[src/rtl/mem_access_unit.sv]
// MEM-stage data-memory access unit: byte-lane requests, load formatting,
// pipeline stall during the access and abort on a hung memory.
module mem_access_unit #(
  parameter int unsigned WAIT_LIMIT = 255
) (
  input  logic        clock,
  input  logic        reset,
  input  logic        mem_read,
  input  logic        mem_write,
  input  logic [1:0]  size,
  input  logic        sign_ext,
  input  logic [63:0] address,
  input  logic [63:0] store_data,
  input  logic        dmem_ready,
  input  logic [63:0] dmem_rdata,
  output logic        dmem_req,
  output logic        dmem_we,
  output logic [63:0] dmem_addr,
  output logic [63:0] dmem_wdata,
  output logic [7:0]  dmem_be,
  output logic [63:0] read_data_out,
  output logic        stall,
  output logic        align_fault,
  output logic        bus_error
);

  typedef enum logic [1:0] {IDLE, REQ, DONE} state_e;

  localparam int unsigned CW = $clog2(WAIT_LIMIT + 2);
  localparam logic [CW-1:0] LIM_M1 =
    CW'((WAIT_LIMIT == 0) ? 0 : WAIT_LIMIT - 1);

  state_e        state_q, state_d;
  logic          req_q, req_d;
  logic          we_q, we_d;
  logic [63:0]   addr_q, addr_d;
  logic [63:0]   wdata_q, wdata_d;
  logic [7:0]    be_q, be_d;
  logic [1:0]    size_q, size_d;
  logic          sext_q, sext_d;
  logic [2:0]    lane_q, lane_d;
  logic [CW-1:0] cnt_q, cnt_d;
  logic [63:0]   rdata_q, rdata_d;
  logic          berr_q, berr_d;

  logic          aligned;
  logic [7:0]    be_base;
  logic [63:0]   shifted;
  logic [63:0]   fmt;

  always_comb begin
    aligned = 1'b1;
    be_base = 8'h01;
    unique case (size)
      2'b00: begin aligned = 1'b1;            be_base = 8'h01; end
      2'b01: begin aligned = ~address[0];     be_base = 8'h03; end
      2'b10: begin aligned = ~|address[1:0];  be_base = 8'h0F; end
      default: begin aligned = ~|address[2:0]; be_base = 8'hFF; end
    endcase
  end

  // Load formatting uses the op attributes captured at request time.
  always_comb begin
    shifted = dmem_rdata >> {lane_q, 3'b000};
    fmt     = shifted;
    unique case (size_q)
      2'b00: fmt = sext_q ? {{56{shifted[7]}}, shifted[7:0]}
                          : {56'b0, shifted[7:0]};
      2'b01: fmt = sext_q ? {{48{shifted[15]}}, shifted[15:0]}
                          : {48'b0, shifted[15:0]};
      2'b10: fmt = sext_q ? {{32{shifted[31]}}, shifted[31:0]}
                          : {32'b0, shifted[31:0]};
      default: fmt = shifted;
    endcase
  end

  always_comb begin
    state_d     = state_q;
    req_d       = req_q;
    we_d        = we_q;
    addr_d      = addr_q;
    wdata_d     = wdata_q;
    be_d        = be_q;
    size_d      = size_q;
    sext_d      = sext_q;
    lane_d      = lane_q;
    cnt_d       = cnt_q;
    rdata_d     = rdata_q;
    berr_d      = 1'b0;
    stall       = 1'b0;
    align_fault = 1'b0;
    unique case (state_q)
      IDLE: begin
        if (mem_read | mem_write) begin
          if (aligned) begin
            stall   = 1'b1;
            req_d   = 1'b1;
            we_d    = ~mem_read;
            addr_d  = {address[63:3], 3'b000};
            wdata_d = mem_read ? 64'b0
                               : store_data << {address[2:0], 3'b000};
            be_d    = mem_read ? 8'h00 : be_base << address[2:0];
            size_d  = size;
            sext_d  = sign_ext;
            lane_d  = address[2:0];
            cnt_d   = '0;
            state_d = REQ;
          end else begin
            align_fault = 1'b1;
          end
        end
      end
      REQ: begin
        stall = 1'b1;
        if (dmem_ready) begin
          req_d   = 1'b0;
          we_d    = 1'b0;
          addr_d  = '0;
          wdata_d = '0;
          be_d    = '0;
          rdata_d = we_q ? 64'b0 : fmt;
          state_d = DONE;
        end else if ((WAIT_LIMIT != 0) && (cnt_q == LIM_M1)) begin
          req_d   = 1'b0;
          we_d    = 1'b0;
          addr_d  = '0;
          wdata_d = '0;
          be_d    = '0;
          berr_d  = 1'b1;
          state_d = IDLE;
        end else begin
          cnt_d = cnt_q + 1'b1;
        end
      end
      DONE: begin
        state_d = IDLE;
      end
      default: state_d = IDLE;
    endcase
  end

  always_ff @(posedge clock) begin
    if (reset) begin
      state_q <= IDLE;
      req_q   <= 1'b0;
      we_q    <= 1'b0;
      addr_q  <= '0;
      wdata_q <= '0;
      be_q    <= '0;
      size_q  <= '0;
      sext_q  <= 1'b0;
      lane_q  <= '0;
      cnt_q   <= '0;
      rdata_q <= '0;
      berr_q  <= 1'b0;
    end else begin
      state_q <= state_d;
      req_q   <= req_d;
      we_q    <= we_d;
      addr_q  <= addr_d;
      wdata_q <= wdata_d;
      be_q    <= be_d;
      size_q  <= size_d;
      sext_q  <= sext_d;
      lane_q  <= lane_d;
      cnt_q   <= cnt_d;
      rdata_q <= rdata_d;
      berr_q  <= berr_d;
    end
  end

  assign dmem_req      = req_q;
  assign dmem_we       = we_q;
  assign dmem_addr     = addr_q;
  assign dmem_wdata    = wdata_q;
  assign dmem_be       = be_q;
  assign bus_error     = berr_q;
  assign read_data_out = (state_q == DONE) ? rdata_q : 64'b0;

endmodule

[config.mk]
export PLATFORM = ihp-sg13g2
export DESIGN_NAME = mem_access_unit
export DESIGN_NICKNAME = d
export VERILOG_FILES = /design/src/rtl/mem_access_unit.sv
export SDC_FILE = /design/constraint.sdc
export NUM_CORES = 1
export LEC_CHECK = 0
export ABC_CLOCK_PERIOD_IN_PS = 1700
export BUFFER_PORTS_ARGS = -buffer_cell sg13g2_buf_2
export CAP_MARGIN = 30
export CORE_MARGIN = 25
export CORE_UTILIZATION = 55
export DETAILED_ROUTE_END_ITERATION = 12
export PLACE_DENSITY = 0.94
export REMOVE_ABC_BUFFERS = 1
export SETUP_SLACK_MARGIN = 0.1
export SLEW_MARGIN = 20
export SYNTH_ARGS = -nofsm -noshare
export SYNTH_HDL_FRONTEND = slang
export SYNTH_SLANG_ARGS = --single-unit
[constraint.sdc]
create_clock -name clock -period 1.7 [get_ports clock]
set_clock_uncertainty 0.05 [all_clocks]
set_input_delay 0.34 -clock clock [delete_from_list [all_inputs] [get_ports clock]]
set_output_delay 0.34 -clock clock [all_outputs]
set_load 0.05 [all_outputs]
Word level (Yosys, flattened, before mapping)
Cells that the tools add are included.
{"block": "totals", "register_bits": 220, "inputBits": 200, "out_inout_bits": 205, "elab_cells": 94}
{"block": "classes", "addsub": 1, "n_eq_ne": 12, "n_shift": 3, "n_mux": 48, "bitwise": 4, "reduce_logical": 14}
{"op": "64-bit 2-to-1 mux", "count": 12}
{"op": "64-bit one-hot mux with 2 select lines", "count": 2}
{"op": "64-bit one-hot mux with 3 select lines", "count": 1}
{"op": "64-bit by 6-bit << shifter with 64-bit output", "count": 1}
{"op": "64-bit by 6-bit right shift with 64-bit output", "count": 1}
{"op": "8-bit 2-to-1 mux", "count": 5}
{"op": "9-bit 2-to-1 mux", "count": 4}
{"op": "8-bit one-hot mux with 3 select lines", "count": 1}
{"op": "9-bit one-hot mux with 2 select lines", "count": 1}
{"op": "8-bit one-hot mux with 2 select lines", "count": 1}
{"op": "1-bit 2-to-1 mux", "count": 12}
{"op": "9-bit by 1-bit adder with 9-bit output (second input constant)", "count": 1}
{"op": "9-bit by 8-bit equality test with 1-bit output (second input constant)", "count": 1}
{"op": "2-bit 2-to-1 mux", "count": 4}
{"op": "2-bit inequality test (second input constant)", "count": 4}
{"op": "8-bit by 3-bit << shifter with 8-bit output", "count": 1}
{"op": "2-bit by 1-bit equality test with 1-bit output (second input constant)", "count": 3}
{"op": "2-bit equality test (second input constant)", "count": 3}
{"op": "2-bit logical NOT", "count": 3}
{"op": "1-bit one-hot mux with 2 select lines", "count": 3}
{"op": "3-bit AND reduction", "count": 2}
{"op": "3-bit OR reduction", "count": 2}
{"op": "5-bit AND reduction", "count": 1}
{"op": "2-bit one-hot mux with 2 select lines", "count": 1}
{"op": "9 further kinds", "count": 12}

Depth between registers and ports, before layout
Gate-level depths: netlist (run 1).
{"block": "depth", "word_depth": 7, "depth_mapped": 9, "mapped_depth_nobuf": 6}

Least setup slack after synthesis (run 1)
OpenSTA, ideal clock, no wires.
{"block": "synth_timing", "path_kind": "input-to-reg", "start": "input port address[2]", "end": "register be_q[4] (netlist: dmem_be[4])", "setup_ps": 130, "arrival_time_ps": 1279, "required_ps": 1520, "setup_slack_ps": 241, "cell_stages": 8, "n_path_buf": 2, "cell_sequence": "buf_4 a21o_1 a22oi_1 a21oi_2 inv_1 buf_1 a21oi_1 nor3_1"}
{"block": "synth_between", "elab_chain_len": 5, "elab_cells_between_ends": 10, "cone_classes": "1 x eq/ne; 1 x shift; 5 x mux; 3 x reduce/logical"}
{"element": "start, declared", "line_no": "12", "rtl": "input logic [63:0] address,"}
{"element": "8-bit by 3-bit << shifter with 8-bit output or 3-bit OR reduction (tied branches)", "line_no": "102, 58"}
{"element": "8-bit 2-to-1 mux or 1-bit logical NOT (tied branches)", "line_no": "102, 58"}
{"element": "8-bit 2-to-1 mux or 1-bit one-hot mux with 3 select lines (tied branches)", "line_no": "95, 54"}
{"element": "8-bit 2-to-1 mux or 2-bit inequality test (tied branches)"}
{"element": "8-bit one-hot mux with 2 select lines or 4-bit AND reduction (tied branches)"}
{"element": "end signal, assigned", "line_no": "149", "rtl": "be_q <= '0;"}
{"element": "end signal, assigned", "line_no": "162", "rtl": "be_q <= be_d;"}
{"element": "end, declared", "line_no": "38", "rtl": "logic [7:0] be_q, be_d;"}
Several ways; a longest one is shown, not always the timed one. The select of a mux whose other input is x is not followed.
A chain may end at the register's enable or synchronous reset.

Worst setup path in the final report (run 1)
{"block": "layout_timing", "start": "register lane_q[1]", "end": "register rdata_q[10]"}
{"block": "layout_between", "elab_chain_len": 4, "elab_cells_between_ends": 6, "cone_classes": "1 x shift; 5 x mux"}
{"element": "start, declared", "line_no": "41", "rtl": "logic [2:0] lane_q, lane_d;"}
{"element": "start signal, assigned", "line_no": "165", "rtl": "lane_q <= lane_d;"}
{"element": "64-bit by 6-bit right shift with 64-bit output *", "line_no": "64", "rtl": "shifted = dmem_rdata >> {lane_q, 3'b000};"}
{"element": "64-bit 2-to-1 mux (on tied branches)", "line_no": "71, 67, 69"}
{"element": "64-bit one-hot mux with 3 select lines *", "line_no": "66", "rtl": "unique case (size_q)"}
{"element": "64-bit 2-to-1 mux *", "line_no": "121", "rtl": "rdata_d = we_q ? 64'b0 : fmt;"}
{"element": "end signal, assigned", "line_no": "167", "rtl": "rdata_q <= rdata_d;"}
{"element": "end, declared", "line_no": "43", "rtl": "logic [63:0] rdata_q, rdata_d;"}
Mark *: on every way between the ends. The rest lies on a longest branch, timed or not.

==> results of run 1 <==
-- worst max-delay path by stage --
stage	startpoint	endpoint	depth (start not counted)
2_1_floorplan	size[0]	dmem_req	6
4_1_cts	state_q[1]	read_data_out[11]	6
3_5_place_dp	size[1]	dmem_wdata[39]	9
3_3_place_gp	size[1]	dmem_addr[47]	10
6_report	lane_q[1]	rdata_q[10]	8
5_1_grt	lane_q[1]	rdata_q[10]	8
-- metal layers --
| metal | GRT usage [%] | wire (µm) |
|---|---|---|
| Metal2 | 34.8 | 39100 |
| Metal3 | 19.5 | 30300 |
| Metal4 | 0.615 | 4720 |
| Metal5 | 0 | 71 |
-- final cells by class --
class	instances	area (µm²)	share of cell area (%)
multi-input cells	1015	12500	38.3
tie cells	220	1600	4.91
clock inverters	1	5.44	0.0167
inverters	25	138	0.424
flip-flops and latches	217	10600	32.7
repair buffers	608	6260	19.2
clock buffers	34	1430	4.40
-- power by group --
part,total (mW),switching [mW],internal [mW]
Clock,4.17,1.49,2.68
Combinational,2.16,1.22,0.944
Sequential,7.27,0.0880,7.18
-- state kept, by name (all words and copies together), names as in the netlist, 2 cells and up --
signal / count
rdata_q: 64
size_q: 2
lane_q: 3
dmem_addr: 61
dmem_wdata: 64
state_q: 2
dmem_be: 8
cnt_q: 9
-- kinds of logic (layout without fill, tap and decap cells) --
kind of cell	Yosys count	count (layout)	synth area share, %
xor+xnor	4	4	0.235
other cells	2	220	0.0587
compound gates	256	256	11.6
simple gates	535	535	18.9
flops	217	217	43.0
mux	220	220	19.5
buf+inv	157	668	6.67
-- worst max-delay path, cell delays in order, from the launching register on --
cell and delay, ns:
dfrbpq_2 0.24, buf_4 0.16, buf_2 0.15, buf_4 0.16, mux2_1 0.22, mux2_1 0.17, and2_1 0.10, o21ai_1 0.14
nand3_1 0.12
-- placed cells by master, fill, tap and decap left out, types with 3 or more instances in the layout --
master	synthesis	layout
buf_2	29	397
tiehi	1	217
dfrbpq_1	217	215
mux2_1	177	177
and2_1	172	162
buf_1	66	138
nand2_1	115	115
nor2b_1	85	84
a22oi_1	68	68
a21o_1	65	65
buf_8	12	64
a21oi_1	48	48
nor2_1	47	45
mux4_1	42	42
o21ai_1	40	40
a221oi_1	34	34
buf_16	4	31
nand2b_1	28	28
nand3_1	26	26
nor3_1	26	25
inv_1	24	25
nand4_1	13	13
buf_4	21	12
and2_2	0	10
or2_1	6	5
nor2_2	3	5
nor3_2	4	5
nor2b_2	2	3
xnor2_1	3	3
and3_1	3	3
tielo	1	3
-- metrics by stage --
stage / setup slack (ns) / hold WS (ns) / total power [mW] / cell area [µm²] / setup TNS [ns]
finish: 0.0333 / 0.163 / 13.6 / 32500 / 0
floorplan: -0.954 / 0.210 / 8.60 / 24800 / -164.80
global route: -0.000574 / 0.146 / 13.9 / 32500 / -0.000574
detailed placement: 0.0273 / 0.235 / 9.40 / 30200 / 0
global placement: 0.0708 / 0.232 / 9.32 / 30200 / 0
CTS: 0.0779 / 0.141 / 13.5 / 32100 / 0
-- what timing repair did --
item	in CTS	in global routing
setup endpoints to repair	101	170
pin swaps	0	7
gates resized for setup	76	58
setup buffers	0	8
gates cloned	0	0
==> impl_metrics.ini, run 1 <==
[outcome]
outcome = complete, no violations

[place]
hpwl_detailed_um = 59400
portBuffers = 401
dp_cells = 2077
place_congestion = 0.629

[grt]
global_route_wire_length_before_repair_um = 104000
gr-total-overflow = 0
globalRouteTotalUtil_pct = 13.3
grt_pass1_vias = 13000
antenna_found_initial = 0
largest_net_degree_at_the_start_of_global_routing = 9

[drt]
antenna_violating_nets_remaining = 0
total_routed_length_um = 74200
initialDrtViolationCount = 1167
vias_per_inst = 6.31
vias = 13400
detail_route.drc_violations = 0
detail_route.first_pass.iterations = 5
routed_wire_length_per_instance_um = 35.0

[cts]
tritoncts_num_sinks = 217
insertion_delay_to_the_later_sink_of_the_worst_skew_pair_ns = 0.30
clock_tree_root_buffer_cell = buf_8
clock_tree.buffer_depth = 3
numCtsBuffers = 33
ctsHoldBuffers = 0
clock_transition_at_the_registers_of_the_reported_paths_ns = 0.03
tritoncts = built
cts_max_level = 2

[layout]
layout.cells.non_filler = 2120
ant_diodes = 0
layout-area-overhead-vs-synth_pct = 31.6
fillCellCount = 1770
final_layout_size_suffix_gt1_share_pct = 25.3
design.final.nets = 2320
postLayoutCoreUtil_pct = 74.1

[power_and_ir_drop]
power_density_nw_per_um2 = 418
cellLeakagePower_nw = 997
max_vdd_drop_uv = 19800

[sta]
slew_headroom_pct = 84.6
final-setup-viol-count = 0
timing_worst_slew_pin_value_ns = 0.387
drv_fanout = 0
final_max_slew_viol_count = 0
min_period_over_period_pct = 98.0
timing.final.hold_violations = 0
rsz0062_at_grt = true
finalCriticalPeriod_ns = 1.67
clock.fmax_mhz = 600

[logic_synthesis]
synth.largest_area_cell = dfrbpq_1
synth_ff_type = dfrbpq_1
portion_of_synthesized_cell_area_occupied_by_the_leading_cell_type_pct = 43.0
post_synth_inst_count = 1391
yosysUniqueCellTypes = 38
number_of_synthesized_register_bits = 217
mappedNetlistArea_um2 = 24700
synth.avg_cell_area_um2 = 17.8
synth_most_common_cell = dfrbpq_1
synth_area_leaders = dfrbpq_1, mux2_1, mux4_1
synth-seq-area-share_pct = 43.0
synth_common_cells = dfrbpq_1, mux2_1, and2_1
synth.yosys.warnings = 1

[run]
drv_cap = 0

[setup_path]
crit_fanout = 8
ff2ff_path_depth = 8
critical_path_endpoint_category = register
worst_setup_path_start_kind = register
critical_path_arrival_ns = 1.78
regToRegStartpoint = lane_q[1]
worst-endpoint-required_ns = 1.81
critical_path_class = reg2reg
reg2reg_setup_slack_ns = 0.03
crit-reg2reg-capture = rdata_q[10]

[hold_path]
hold_path.startpoint = sign_ext
worstHoldPathCells = 3
hold_path_end = sext_q
min-delay-path-class = in2reg

[floorplanning]
dieWidth_um = 262
floorplan.tapcells = 0
placeableCoreArea_um2 = 43900
die_h_um = 262
initial_utilization_pct = 56.3
placement_rows = 55
die_area_um2 = 68700
io_pins = 405
(Power assumes the default switching activity.)
==> inputs of run 2 (changes only) <==
RECOVER_POWER = 100   (was unset)
SLEW_MARGIN = 10   (was 20)
==> run 2 against run 1 <==
- global-route usage stayed put
- final cell count unchanged
- maximum frequency is 0.19% higher
- sequential share of layout area up 0.25 points
- setup slack better by 0.0032 ns
- via count is 0.67% higher
- combinational power barely moved
- total power down 0.32%
- core utilization is 0.57 points lower
- highest routed layer unchanged
==> impl_metrics.ini, run 2 (synthesis gave the netlist of run 1 again) <==
[cts]
ctsHoldBuffers = 0
clock_tree_root_buffer_cell = buf_8
numCtsBuffers = 33
tritoncts = built
clock_transition_at_the_registers_of_the_reported_paths_ns = 0.03
tritoncts_num_sinks = 217
cts_max_level = 2
insertion_delay_to_the_later_sink_of_the_worst_skew_pair_ns = 0.30
clock_tree.buffer_depth = 3

[sta]
slew_headroom_pct = 85.4
setup_total_negative_slack_ns = 0
min_period_over_period_pct = 97.9
final-setup-viol-count = 0
postLayoutSetupSlackWorst_ns = 0.0365
timing_worst_slew_pin_value_ns = 0.366
timing.final.hold_violations = 0
final_max_slew_viol_count = 0
rsz0062_at_grt = true
finalCriticalPeriod_ns = 1.66
clock.fmax_mhz = 601
drv_fanout = 0

[layout]
postLayoutCoreUtil_pct = 73.5
design.final.nets = 2320
final_layout_size_suffix_gt1_share_pct = 18.8
fin_area_um2 = 32300
layout-area-overhead-vs-synth_pct = 30.6
most-common-layout-cells = buf_1, buf_2, tiehi
final_common_cell = buf_1
ant_diodes = 0

[power_and_ir_drop]
p_int_mw = 10.8
max_vdd_drop_uv = 20000
total_switching_power_mw = 2.79
power.clock.fraction_pct = 30.7
p_comb_share_pct = 15.7
power_density_nw_per_um2 = 420
power.share.switching_pct = 20.6
share_seq_of_total_power_pct = 53.6
cellLeakagePower_nw = 992

[setup_path]
timing.critical_path.slowest_stage_cell = dfrbpq_2
worst_setup_path_start_kind = register
critical_path_class = reg2reg
regToRegStartpoint = lane_q[1]
critical_path_start = lane_q[1]
critical_path_buf_inv_count = 3
critical_path_arrival_ns = 1.77
worst-endpoint-required_ns = 1.81
worstPathCellList = buf_4 -> buf_2 -> buf_4 -> mux2_1 -> mux2_1 -> and2_1 -> o21ai_1 -> nand3_1
worst_path_dominant_cell_family = buffers and inverters
critical_path_endpoint_category = register
crit_fanout = 8
reg2reg_setup_slack_ns = 0.04
crit_path_max_incr_delay_ns = 0.24

[place]
place_congestion = 0.629
hpwl_detailed_um = 59400
portBuffers = 401
pre_cts_slack_ns = 0.0273
post_dp_cell_area_um2 = 30200

[hold_path]
hold_path.startpoint = sign_ext
min-delay-path-class = in2reg

[floorplanning]
floorplan.tapcells = 0
io_pins = 405
initial_utilization_pct = 56.3
die_h_um = 262
dieWidth_um = 262
placement_rows = 55
placeableCoreArea_um2 = 43900
die_area_um2 = 68700

[grt]
gr-total-overflow = 0
grt_pass1_vias = 13000
globalRouteTotalUtil_pct = 13.3
antenna_found_initial = 0
largest_net_degree_at_the_start_of_global_routing = 9
global_route_wire_length_before_repair_um = 104000

[drt]
vias_per_inst = 6.35
antenna_violating_nets_remaining = 0
detail_route.first_pass.iterations = 5
vias = 13500
total_routed_length_um = 74100
detail_route.drc_violations = 0
routed_wire_length_per_instance_um = 34.9
initialDrtViolationCount = 1154

[run]
drv_cap = 0

[outcome]
outcome = complete, no violations
==> run 2: cell types whose count changed in the layout (fill, tap and decap cells not counted) <==
| cell | delta |
|---|---|
| dfrbpq_1 | +1 |
| nor2_1 | +1 |
| buf_1 | +136 |
| nor2_2 | -1 |
| buf_2 | -136 |
| dfrbpq_2 | -1 |
==> run 2: per-stage QoR <==
step	hold WS (ns)	power, mW	std cells
final	0.161	13.6	2120
after floorplan	0.210	8.60	1477
after global placement	0.232	9.32	2076
after CTS	0.141	13.5	2112
after global routing	0.146	13.9	2120
after detailed placement	0.235	9.40	2077
==> run 2: power by group through the flow <==
| stage | logic [mW] | registers, mW | clock network (mW) |
|---|---|---|---|
| floorplan | 0.992 | 7.61 | 0 |
| global placement | 2.00 | 7.32 | 0 |
| detailed placement | 2.07 | 7.33 | 0 |
| CTS | 2.09 | 7.27 | 4.18 |
| global route | 2.25 | 7.28 | 4.36 |
| finish | 2.13 | 7.27 | 4.17 |
==> run 2: tightest hold or removal path, delay by kind of cell <==
family / cells / cell delay (ns)
simple gates: 1 / 0.03
buf+inv: 1 / 0.06
compound gates: 1 / 0.05
==> run 2: final timing paths <==
kind,end,cells past startpoint
hold / removal,sext_q,3
setup / recovery,rdata_q[10],8
hold reg to reg,dmem_wdata[33],2
setup reg to reg,rdata_q[10],8
==> run 2: area by class of cell <==
| class | count | area (µm²) |
|---|---|---|
| tie cells | 220 | 1600 |
| multi-input cells | 1015 | 12500 |
| clock inverters | 1 | 5.44 |
| fillers | 1843 | 11600 |
| flip-flops and latches | 217 | 10600 |
| clock buffers | 34 | 1430 |
| repair buffers | 608 | 6010 |
| inverters | 25 | 138 |
==> run 2: what timing repair did <==
action,4_1_cts,5_1_grt
endpoints found under the setup margin,101,170
gates resized for setup,76,58
setup buffers,0,8
pin swaps,0,7
==> run 2: routing by layer <==
| layer | global-route usage [%] | up-vias | wire length, µm |
|---|---|---|---|
| Metal1 | - | 6355 | - |
| Metal4 | 0.615 | 14 | 5100 |
| Metal2 | 34.8 | 6346 | 38500 |
| Metal3 | 19.5 | 744 | 30400 |
| Metal5 | 0 | - | 96 |
==> inputs of run 3 (changes only) <==
PLACE_DENSITY = unset   (was 0.94)
PLACE_DENSITY_LB_ADDON = 0.25   (was unset)
==> run 3 against run 2 <==
- register-to-register slack better by 0.10 ns
- design area shrank 0.91%
- setup slack better by 0.095 ns
- non-clock buffer count is 30 higher
- final cell count up 1.4%
- total power grew 0.24%
- hold slack worse by 0.0045 ns
- clock power up 1%
- combinational power hardly changed
- global-route usage decreased by 0.73 points
- sequential share of layout area up 0.30 points
- core utilization decreased by 0.67 points
==> impl_metrics.ini, run 3 (synthesis gave the netlist of run 1 again) <==
[cts]
clock_tree.buffer_depth = 3
clock_tree_root_buffer_cell = buf_8
ctsHoldBuffers = 0
cts_max_level = 2
insertion_delay_to_the_later_sink_of_the_worst_skew_pair_ns = 0.31
tritoncts = built
clock_transition_at_the_registers_of_the_reported_paths_ns = 0.03
tritoncts_num_sinks = 217
numCtsBuffers = 33

[power_and_ir_drop]
cellLeakagePower_nw = 956
total_switching_power_mw = 2.80
report.power.total_mw = 13.6
power.share.switching_pct = 20.6
power.clock.fraction_pct = 30.9
max_vdd_drop_uv = 11600
p_comb_share_pct = 15.6
share_seq_of_total_power_pct = 53.5
power_density_nw_per_um2 = 425
p_int_mw = 10.8

[grt]
largest_net_degree_at_the_start_of_global_routing = 9
gr-total-overflow = 0
grt_pass1_vias = 13000
global_route_wire_length_before_repair_um = 99400
globalRouteTotalUtil_pct = 12.6
antenna_found_initial = 0

[layout]
final_common_cell = buf_1
combined_area_of_the_multi_input_logic_cells_um2 = 12400
postLayoutCoreUtil_pct = 72.9
ant_diodes = 0
design.final.nets = 2350
layout-area-overhead-vs-synth_pct = 29.4
fin_area_um2 = 32000
regArea_um2 = 10600
most-common-layout-cells = buf_1, buf_2, tiehi
fillCellCount = 2037
final_layout_size_suffix_gt1_share_pct = 17.4

[sta]
timing.final.hold_violations = 0
finalCriticalPeriod_ns = 1.57
min_period_over_period_pct = 92.3
slew_headroom_pct = 84.7
drv_fanout = 0
timing_worst_slew_pin_value_ns = 0.383
final-setup-viol-count = 0
final_max_slew_viol_count = 0
rsz0062_at_grt = true
clock.fmax_mhz = 637

[place]
hpwl_detailed_um = 56100
place_congestion = 0.631
portBuffers = 401
post_dp_cell_area_um2 = 30400

[drt]
routed-wl-metal4_um = 3270
vias_per_inst = 6.02
initialDrtViolationCount = 1089
vias = 12900
detail_route.drc_violations = 0
antenna_violating_nets_remaining = 0
wl_metal3_um = 30200
routed_wire_length_per_instance_um = 31.9
total_routed_length_um = 68500
wl_metal2_um = 34900
detail_route.first_pass.iterations = 5

[hold_path]
min-delay-path-class = in2reg

[setup_path]
critical_path_arrival_ns = 1.18
critical_path_endpoint_category = output port
worst_setup_path_start_kind = register
crit_fanout = 5
critical_path_class = reg2out
reg2reg_setup_slack_ns = 0.14
worst-endpoint-required_ns = 1.31

[floorplanning]
placement_rows = 55
die_area_um2 = 68700
initial_utilization_pct = 56.3
placeableCoreArea_um2 = 43900
floorplan.tapcells = 0
dieWidth_um = 262
io_pins = 405
die_h_um = 262

[outcome]
outcome = complete, no violations

[run]
drv_cap = 0
[run 3: final timing paths]
| kind | start | endpoint | depth (start not counted) |
|---|---|---|---|
| setup / recovery | state_q[1] | stall | 6 |
| hold / removal | sign_ext | sext_q | 3 |
| hold reg to reg | rdata_q[15] | rdata_q[15] | 2 |
| setup reg to reg | lane_q[1] | rdata_q[62] | 8 |
[run 3: per-stage QoR]
step | setup TNS, ns | setup WS [ns] | cells | hold slack (ns)
after global routing | 0 | 0.0304 | 2150 | 0.123
after global placement | -0.325 | -0.0332 | 2093 | 0.222
after CTS | 0 | 0.0649 | 2131 | 0.137
final | 0 | 0.131 | 2150 | 0.156
after floorplan | -164.80 | -0.954 | 1477 | 0.210
after detailed placement | -0.713 | -0.0550 | 2094 | 0.225
[run 3: repair_timing]
action	in CTS	in global routing
setup buffers	2	19
pin swaps	1	4
setup endpoints to repair	109	189
endpoints found under the hold margin	0	0
gates cloned	0	0
gates resized for setup	37	51
[run 3: power groups by stage]
stage	registers (mW)	clock network, mW	logic, mW
floorplan	7.61	0	0.992
global placement	7.32	0	2.04
detailed placement	7.33	0	2.08
CTS	7.27	4.21	2.09
global route	7.28	4.40	2.26
finish	7.27	4.21	2.12
[run 3: layout make-up]
| type | instances | share of cell area, % |
|---|---|---|
| Multi-Input combinational cell | 1015 | 38.9 |
| Sequential cell | 217 | 33.2 |
| Timing Repair Buffer | 638 | 18.0 |
| Tie cell | 220 | 4.99 |
| Clock buffer | 34 | 4.48 |
| Inverter | 25 | 0.431 |
| Clock inverter | 1 | 0.0170 |
[run 3: metal layers]
layer   global-route usage [%]  part of all wire (%)
Metal2                    31.3                    51
Metal3                    19.8                    44
Metal4                   0.433                   4.8
Metal5                  0.0451                  0.23
[run 3: critical path: stages (launching register included)]
cell and delay, ns:
dfrbpq_1 0.20, buf_1 0.09, nor3_2 0.13, a21oi_2 0.10, inv_1 0.06, buf_1 0.16, buf_8 0.13
